### src/rtl/zadajnik_obrotow.sv
// Engine speed setpoint generator: debounced buttons/switch set a target rpm, actual rpm
// ramps toward it one step at a time, and clocks-per-degree comes from a serial divider.
module zadajnik_obrotow #(
    parameter int NUM_K           = 20160,
    parameter int RPM_MIN         = 5,
    parameter int RPM_MAX         = 127,
    parameter int RPM_KROK        = 5,
    parameter int RAMP_CYCLES     = 1000,
    parameter int DEBOUNCE_CYCLES = 16
) (
    input  logic       clk,
    input  logic       rst_n,
    input  logic       przycisk_gora,
    input  logic       przycisk_dol,
    input  logic       wlacz,
    output logic [6:0] rpm,
    output logic       sygnal_zmiany_rpm,
    output logic       rozruch,
    output logic [8:0] taktowanie_na_stopien,
    output logic [1:0] stan
);
    typedef enum logic [1:0] {
        STOP      = 2'd0,
        ROZRUCH   = 2'd1,
        PRACA     = 2'd2,
        HAMOWANIE = 2'd3
    } stan_t;

    localparam int          DW        = $clog2(DEBOUNCE_CYCLES + 1);
    localparam int          RW        = $clog2(RAMP_CYCLES + 1);
    localparam logic [4:0]  DIV_STEPS = 5'd20;
    localparam logic [19:0] C_NUM     = 20'(NUM_K);
    localparam logic [7:0]  C_MIN8    = 8'(RPM_MIN);
    localparam logic [7:0]  C_MAX8    = 8'(RPM_MAX);
    localparam logic [7:0]  C_KROK8   = 8'(RPM_KROK);
    localparam logic [6:0]  C_MIN7    = 7'(RPM_MIN);
    localparam logic [6:0]  C_MAX7    = 7'(RPM_MAX);
    localparam logic [6:0]  C_KROK7   = 7'(RPM_KROK);

    // Channel order: 0 = gora, 1 = dol, 2 = wlacz.
    logic [2:0]    w_raw;
    logic [2:0]    r_sync1;
    logic [2:0]    r_sync2;
    logic [2:0]    r_stable;
    logic [DW-1:0] r_deb_cnt [3];
    logic [2:0]    w_accept;

    assign w_raw = {wlacz, przycisk_dol, przycisk_gora};

    always_comb begin
        w_accept = '0;
        for (int i = 0; i < 3; i++)
            w_accept[i] = (r_sync2[i] != r_stable[i]) && (r_deb_cnt[i] == DW'(DEBOUNCE_CYCLES - 1));
    end

    always_ff @(posedge clk or negedge rst_n) begin
        if (!rst_n) begin
            r_sync1  <= '0;
            r_sync2  <= '0;
            r_stable <= '0;
            for (int i = 0; i < 3; i++) r_deb_cnt[i] <= '0;
        end else begin
            r_sync1 <= w_raw;
            r_sync2 <= r_sync1;
            for (int i = 0; i < 3; i++) begin
                if (r_sync2[i] == r_stable[i]) begin
                    r_deb_cnt[i] <= '0;
                end else if (w_accept[i]) begin
                    r_deb_cnt[i] <= '0;
                    r_stable[i]  <= r_sync2[i];
                end else begin
                    r_deb_cnt[i] <= r_deb_cnt[i] + DW'(1);
                end
            end
        end
    end

    logic       w_ev_gora;
    logic       w_ev_dol;
    logic [7:0] w_up;
    logic [6:0] w_dn;
    logic [6:0] r_target;

    assign w_ev_gora = w_accept[0] & r_sync2[0];
    assign w_ev_dol  = w_accept[1] & r_sync2[1];
    assign w_up      = {1'b0, r_target} + C_KROK8;
    assign w_dn      = r_target - C_KROK7;

    // Presses accepted on the same edge cancel each other.
    always_ff @(posedge clk or negedge rst_n) begin
        if (!rst_n) begin
            r_target <= C_MIN7;
        end else if (w_ev_gora && !w_ev_dol) begin
            r_target <= (w_up > C_MAX8) ? C_MAX7 : w_up[6:0];
        end else if (w_ev_dol && !w_ev_gora) begin
            r_target <= ({1'b0, r_target} < (C_MIN8 + C_KROK8)) ? C_MIN7 : w_dn;
        end
    end

    stan_t         r_stan;
    logic          r_rozruch;
    logic [6:0]    r_rpm;
    logic [8:0]    r_takt;
    logic          r_strobe;
    logic          r_busy;
    logic [4:0]    r_div_cnt;
    logic [19:0]   r_num;
    logic [6:0]    r_rem;
    logic [19:0]   r_quo;
    logic [6:0]    r_rpm_next;
    logic [RW-1:0] r_ramp_cnt;

    logic [6:0] w_goal;
    logic       w_ramp_ok;
    logic       w_tick;
    logic       w_publish;
    logic [6:0] w_rpm_step;
    logic [7:0] w_shift;
    logic       w_fits;
    logic [8:0] w_takt;

    assign w_goal     = (r_stan == ROZRUCH || r_stan == PRACA) ? r_target : 7'd0;
    assign w_ramp_ok  = !r_busy && (r_rpm != w_goal);
    assign w_tick     = w_ramp_ok && (r_ramp_cnt == RW'(RAMP_CYCLES));
    assign w_publish  = r_busy && (r_div_cnt == DIV_STEPS);
    assign w_rpm_step = (r_rpm < w_goal) ? r_rpm + 7'd1 : r_rpm - 7'd1;
    assign w_shift    = {r_rem, r_num[19]};
    assign w_fits     = w_shift >= {1'b0, r_rpm_next};
    assign w_takt     = (r_quo > 20'd511) ? 9'd511 : r_quo[8:0];

    // sygnal_zmiany_rpm is a one-cycle valid with no ready: rpm and taktowanie_na_stopien
    // change only in the cycle it is high and are stable whenever it is low.
    always_ff @(posedge clk or negedge rst_n) begin
        if (!rst_n) begin
            r_stan     <= STOP;
            r_rozruch  <= 1'b0;
            r_rpm      <= '0;
            r_takt     <= '0;
            r_strobe   <= 1'b0;
            r_busy     <= 1'b0;
            r_div_cnt  <= '0;
            r_num      <= '0;
            r_rem      <= '0;
            r_quo      <= '0;
            r_rpm_next <= '0;
            r_ramp_cnt <= '0;
        end else begin
            r_strobe <= 1'b0;
            if (r_busy) begin
                if (w_publish) begin
                    r_busy   <= 1'b0;
                    r_rpm    <= r_rpm_next;
                    r_takt   <= w_takt;
                    r_strobe <= 1'b1;
                end else begin
                    r_rem     <= 7'(w_fits ? (w_shift - {1'b0, r_rpm_next}) : w_shift);
                    r_num     <= {r_num[18:0], 1'b0};
                    r_quo     <= {r_quo[18:0], w_fits};
                    r_div_cnt <= r_div_cnt + 5'd1;
                end
            end else if (w_tick) begin
                // A step to zero skips the division and publishes on the next edge.
                r_busy     <= 1'b1;
                r_rpm_next <= w_rpm_step;
                r_num      <= C_NUM;
                r_rem      <= '0;
                r_quo      <= '0;
                r_div_cnt  <= (w_rpm_step == 7'd0) ? DIV_STEPS : 5'd0;
                r_ramp_cnt <= '0;
            end else if (w_ramp_ok) begin
                r_ramp_cnt <= r_ramp_cnt + RW'(1);
            end else begin
                r_ramp_cnt <= '0;
            end

            case (r_stan)
                STOP: begin
                    if (r_stable[2]) begin
                        r_stan    <= ROZRUCH;
                        r_rozruch <= 1'b1;
                    end
                end
                ROZRUCH: begin
                    if (!r_stable[2])                          r_stan <= HAMOWANIE;
                    else if (!r_busy && (r_rpm == r_target))   r_stan <= PRACA;
                end
                PRACA: begin
                    if (!r_stable[2]) r_stan <= HAMOWANIE;
                end
                HAMOWANIE: begin
                    if (r_stable[2]) begin
                        r_stan <= ROZRUCH;
                    end else if ((w_publish && r_rpm_next == 7'd0) || (!r_busy && r_rpm == 7'd0)) begin
                        r_stan    <= STOP;
                        r_rozruch <= 1'b0;
                    end
                end
                default: r_stan <= STOP;
            endcase
        end
    end

    assign rpm                   = r_rpm;
    assign sygnal_zmiany_rpm     = r_strobe;
    assign rozruch               = r_rozruch;
    assign taktowanie_na_stopien = r_takt;
    assign stan                  = r_stan;
endmodule
### config.mk
export PLATFORM = asap7
export DESIGN_NAME = zadajnik_obrotow
export DESIGN_NICKNAME = d
export VERILOG_FILES = /design/src/rtl/zadajnik_obrotow.sv
export SDC_FILE = /design/constraint.sdc
export NUM_CORES = 1
export LEC_CHECK = 0
export BUFFER_PORTS_ARGS = -buffer_cell BUFx2_ASAP7_75t_R
export CORE_MARGIN = 1
export CORE_UTILIZATION = 55
export CORNER = WC
export CTS_CLUSTER_DIAMETER = 10
export DETAILED_ROUTE_END_ITERATION = 10
export GPL_TIMING_DRIVEN = 0
export PLACE_DENSITY = 0.77
export SKIP_LAST_GASP = 1
export SLEW_MARGIN = 10
export SYNTH_ARGS = -nofsm -noshare
export SYNTH_HDL_FRONTEND = slang
export SYNTH_SLANG_ARGS = --single-unit
export TNS_END_PERCENT = 5
### constraint.sdc
# times in ps, capacitances in fF
create_clock -name clk -period 980 [get_ports clk]
set_input_delay 196 -clock clk [delete_from_list [all_inputs] [get_ports clk]]
set_output_delay 196 -clock clk [all_outputs]
set_load 1 [all_outputs]
After elaboration in Yosys (flattened, before gate mapping)
Index checks and enable logic that the tools add are counted.
- flip-flop bits (word level): 121
- input bits: 5
- output and inout bits: 20
- add/subtract/negate cells: 10
- $lt $le $gt $ge: 5
- equality and inequality tests: 23
- muxes and demuxes: 45
- bitwise gates (word level): 6
- reductions and logical operators: 31
- operators by type and width (cell ; count):
    $mux 20 ; 6
    $mux 7 ; 10
    $mux 5 ; 10
    $logic_not 7->1 ; 3
    $add 5x1->5 const B ; 4
    $gt 20x9->1 const B ; 1
    $mux 10 ; 2
    $eq 5x4->1 const B ; 3
    $mux 2 ; 6
    $reduce_and 2->1 ; 6
    $logic_and 1x1->1 ; 11
    $add 10x1->10 const B ; 1
    $eq 10x10->1 const B ; 1
    $ne 2x2->1 const B ; 5
    $mux 9 ; 1
    $add 7x3->8 const B ; 1
    $ge 8x7->1 ; 1
    $gt 8x7->1 const B ; 1
    $mux 1 ; 8
    $pmux 2 s4 ; 1
    $reduce_and 4->1 ; 2
    $add 7x1->7 const B ; 1
    $eq 7x7->1 ; 1
    $lt 7x4->1 const B ; 1
    other kinds (19) ; 33

Logic depth before layout (Yosys ltp)
- depth in word-level cells: 9
- mapped depth: 15
- gate-level depth less buffers: 15

Worst setup path before layout
Ideal clock, no wire load.
- kind: flip-flop to flip-flop
- start point: register r_stan[0] (netlist: stan[0])
- end point: register r_div_cnt[2]
- setup time: 34.7 ps
- arrival time: 739.5 ps
- path slack: 205.8 ps
- cell stages (with the launch flop): 14
- path buffers: 0
- period minus slack after synthesis: 774.2 ps
- cells stage by stage: DFFASRHQNx1 -> XNOR2x1 -> OA21x2 -> OR3x1 -> OR4x1 -> AND2x2 -> FAx1 -> NAND2x1 -> OR4x1 -> NOR2x1 -> OA211x2 -> OR2x2 -> AND4x1 -> AO21x1
- word-level cells in the longest chain between the ends: 9
- RTL lines (item ; line ; text):
    from (decl) ; 100 ; stan_t r_stan;
    from (signal assigned) ; 135 ; r_stan <= STOP;
    from (signal assigned) ; 179 ; r_stan <= ROZRUCH;
    from (signal assigned) ; 184 ; if (!r_stable[2]) r_stan <= HAMOWANIE;
    $eq 2x1->1 or $eq 2x2->1 (tied branches) ; 122 ; assign w_goal = (r_stan == ROZRUCH || r_stan == PRACA) ? r_target : 7'd0;
    $logic_or 1x1->1 (*) ; 122 ;
    $mux 7 (*) ; 122 ;
    $lt 7x7->1 ; 126 ; assign w_rpm_step = (r_rpm < w_goal) ? r_rpm + 7'd1 : r_rpm - 7'd1;
    $mux 7 ; 126 ;
    $logic_not 7->1 ; 168 ; r_div_cnt <= (w_rpm_step == 7'd0) ? DIV_STEPS : 5'd0;
    $mux 5 ; 168 ;
    $mux 5 ; 161 ; end else if (w_tick) begin
    $mux 5 ; 149 ; if (r_busy) begin
    to (signal assigned) ; 159 ; r_div_cnt <= r_div_cnt + 5'd1;
    to (signal assigned) ; 168 ;
    to (decl) ; 106 ; logic [4:0] r_div_cnt;
Mark *: on every way between the ends. The rest lies on a longest branch, timed or not. The select of a mux whose other input is x is not followed.
A chain may end at the register's enable or synchronous reset.

Worst setup path after layout
Ends and elaborated chain as after synthesis.

==> flow_metrics.tcl <==
set metrics [dict create \
    cts_max_level 4 \
    routed-wl-m3_um 899 \
    dr.pass1.iters 4 \
    numCtsBuffers 17 \
    cts_hold_buf 0 \
    fp.dieW_um 15.1 \
    die_y_um 15.1 \
    fin_nets 816 \
    vdd_ir_drop_max_uv 981 \
    core-area_sq_um 169 \
    yosys_warnings 1 \
    clockBufferDepth 2 \
    stdcell_count 913 \
    post_cts_resize_count 0 \
    worstHoldStart "r_sync1[2]" \
    holdCritPathClass "flop to flop" \
    yosysTopAreaCellShare 0.460 \
    cp_data_required_time_ps 1067 \
    clk_pin_slew_worst_paths_ps 21 \
    synthTopCellsByArea "DFFASRHQNx1, OAI21x1, OR3x1, OA21x2, INVx1" \
    max_slew_margin 0.542 \
    fin_crit_sh 0.863 \
    p_total_mw 0.217 \
    fill_cells 829 \
    num_vias 6423 \
    ys_ff_latch 115 \
    max_slew.worst_pin.slew_ps 146 \
    tns_ps 0 \
    max_freq_ghz 1.18 \
    track_usage 0.0941 \
    synth_cell_types 42 \
    reg2reg_to "r_div_cnt[2]" \
    power_frac_comb 0.113 \
    clock_latency_ps 124 \
    maxUsedRoutingLayer "M5" \
    core.rowCount 48 \
    start_kind "flop" \
    hold_violations 0 \
    netlist_instances 646 \
    p_per_area_nw_per_um2 1970 \
    synth_xor_area_frac 0.0342 \
    regToRegSetupSlack_ps 134 \
    setup_viol 0 \
    p_int_mw 0.154 \
    dr.first_iter.drc_count 155 \
    p_leak_nw 1360 \
    grt_pass1_vias 5999 \
    synth_top_area_cell "DFFASRHQNx1" \
    swShare 0.284 \
    initial_core_util 0.559 \
    crit_arrival_ps 933 \
    synthAdderAreaFrac 0.0143 \
    r2r_start "stan[0]" \
    crit_type "flop to flop" \
    holdPathEnd "r_sync2[2]" \
    gp_congestion 0.576 \
    seq_area_frac_synth 0.460 \
    grt_max_degree 50 \
    drive_above_1_share 0.256 \
    post_drt_wl_per_cell_um 1.85 \
    grt_pass1_wl_um 2820 \
    clkSinkCount 115 \
    cp_max_fo 10 \
    syn_area_sq_um 94.7 \
    root_buffer "BUFx4" \
    drv_slew 0 \
    avgSynthCellArea_sq_um 0.147 \
    ioPinCount 25 \
    rsz0062_at_grt "no" \
    maxCapViolations 0 \
    reg2reg_depth 13 \
    synth_comb_area_leader "compound AO/OA/AOI/OAI gates" \
    fin_crit_ps 846 \
    area_delta_synth_final_pct 16.3 \
    cts_tree "done" \
    grt_overflow_total 0 \
    p_seq_frac 0.315 \
    vias_per_cell 7.04 \
    die_area_sq_um 229 \
    ant_nets 0 \
    synth-simple-area-share 0.200 \
    dpl.cell_count 882 \
    cp-end-kind "flop" \
    synth-compound-area-share 0.219 \
    remaining_drc_errors 0 \
    diodes 0 \
    cts_setup_buffers 0 \
    wl_m2_um 622 \
    switchingPower_mw 0.0617 \
    fin_skew_ps 9.76 \
    outcome "finished clean" \
    clock_power_share 0.572 \
    whs_path_depth 1 \
    routed_wl_um 1690 \
    dpl.hpwl_um 1260 \
    m4_length_um 152 \
    io_buffers 24 \
]
-- cell usage in the layout, fill, tap and decap left out, types with 11 or more instances in the layout --
| master | count |
|---|---|
| DFFASRHQNx1 | 115 |
| BUFx3 | 12 |
| OR2x2 | 11 |
| INVx1 | 68 |
| OR4x1 | 14 |
| TIEHIx1 | 115 |
| OA21x2 | 33 |
| AND3x1 | 33 |
| BUFx2 | 55 |
| AND2x2 | 25 |
| OAI21x1 | 52 |
| NAND2x1 | 27 |
| AO21x1 | 33 |
| AOI22x1 | 13 |
| AOI21x1 | 15 |
| OR3x1 | 49 |
| BUFx10 | 20 |
| NOR2x1 | 27 |
-- state kept, by name, indices dropped and copies added, names as in the netlist, 2 cells and up --
name	flops
r_rem	7
r_ramp_cnt	10
r_target	7
r_stable	3
r_deb_cnt	15
stan	2
r_sync1	3
taktowanie_na_stopien	9
r_sync2	3
r_quo	20
r_div_cnt	5
r_rpm_next	7
r_num	14
rpm	7
-- cells by family after synthesis --
kind of cell,Yosys count
other cells,1
fa+ha+maj,7
flops,115
buf+inv,115
simple gates,207
xor+xnor,20
compound gates,181
-- layer usage --
layer / global-route usage / vias to the layer above
M6: 0 / 0
M2: 0.216 / 3677
M1: - / 2422
M4: 0.0312 / 16
M7: 0 / -
M5: 0.0171 / 0
M3: 0.195 / 308
-- power by group through the flow --
stage               registers (mW)  logic (mW)  clock network, mW
finish                      0.0683      0.0245              0.124
global route                0.0685      0.0258              0.129
CTS                         0.0684      0.0244              0.125
detailed placement          0.0698      0.0244                  0
global placement            0.0697      0.0232                  0
floorplan                   0.0694      0.0188                  0
-- how the worst max path moves through the flow --
stage | startpoint | endpoint | slack (ps)
after floorplan | stan[0] | r_div_cnt[2] | 206
after global routing | stan[1] | r_div_cnt[2] | 116
after global placement | stan[0] | r_div_cnt[4] | 155
after detailed placement | stan[0] | r_div_cnt[2] | 142
after CTS | stan[0] | r_div_cnt[2] | 137
final | stan[0] | r_div_cnt[2] | 134
-- layout make-up --
class / instances / area, sq um / share of cell area
Inverter: 70 / 3.12 / 0.0283
Multi-Input combinational cell: 415 / 44.3 / 0.402
Buffer: 45 / 3.69 / 0.0335
Sequential cell: 115 / 43.6 / 0.396
Clock inverter: 5 / 0.452 / 0.00410
Clock buffer: 26 / 4.75 / 0.0431
Tap cell: 96 / 2.80 / 0.0254
Tie cell: 115 / 5.03 / 0.0456
Timing Repair Buffer: 26 / 2.46 / 0.0224
-- critical path, stage by stage, from the launching register on --
cell and delay [ps]:
DFFASRHQNx1 123, XNOR2x1 77, OA21x2 61, OR3x1 47, OR4x1 90, AND2x2 57, FAx1 76, NAND2x1 33
OR4x1 70, NOR2x1 17, OA211x2 38, OR2x2 33, AND4x1 53, AO21x1 33
-- Yosys cell counts (all sizes together) --
cell and number:
INV 70, AO21 33, XNOR2 12, AOI221 1, DFFASRHQN 115, AO32 10, AOI22 13, OA21 33
OR2 11, AOI21 15, AO221 3, BUF 45, AND4 10, NOR2 28, AND5 6, AO211 2
OR3 49, OA211 10, AO22 3, FA 6, AOI211 1, NAND2 27, TIEHI 1, XOR2 8
AND2 25, NOR3 2, OAI22 1, NAND3 1, OR5 1, OAI21 52, OR4 14, MAJ 1
OA22 2, AO222 2, AND3 33
-- stage by stage --
step | hold slack [ps] | util | setup slack [ps] | area (sq um)
6_report | 63.0 | 0.651 | 134 | 110
5_1_grt | 64.0 | 0.651 | 116 | 110
4_1_cts | 63.3 | 0.651 | 137 | 110
3_5_place_dp | 68.9 | 0.620 | 142 | 105
3_3_place_gp | 68.2 | 0.616 | 155 | 104
2_1_floorplan | 67.2 | - | 206 | 99.7
(Power assumes the default switching activity.)
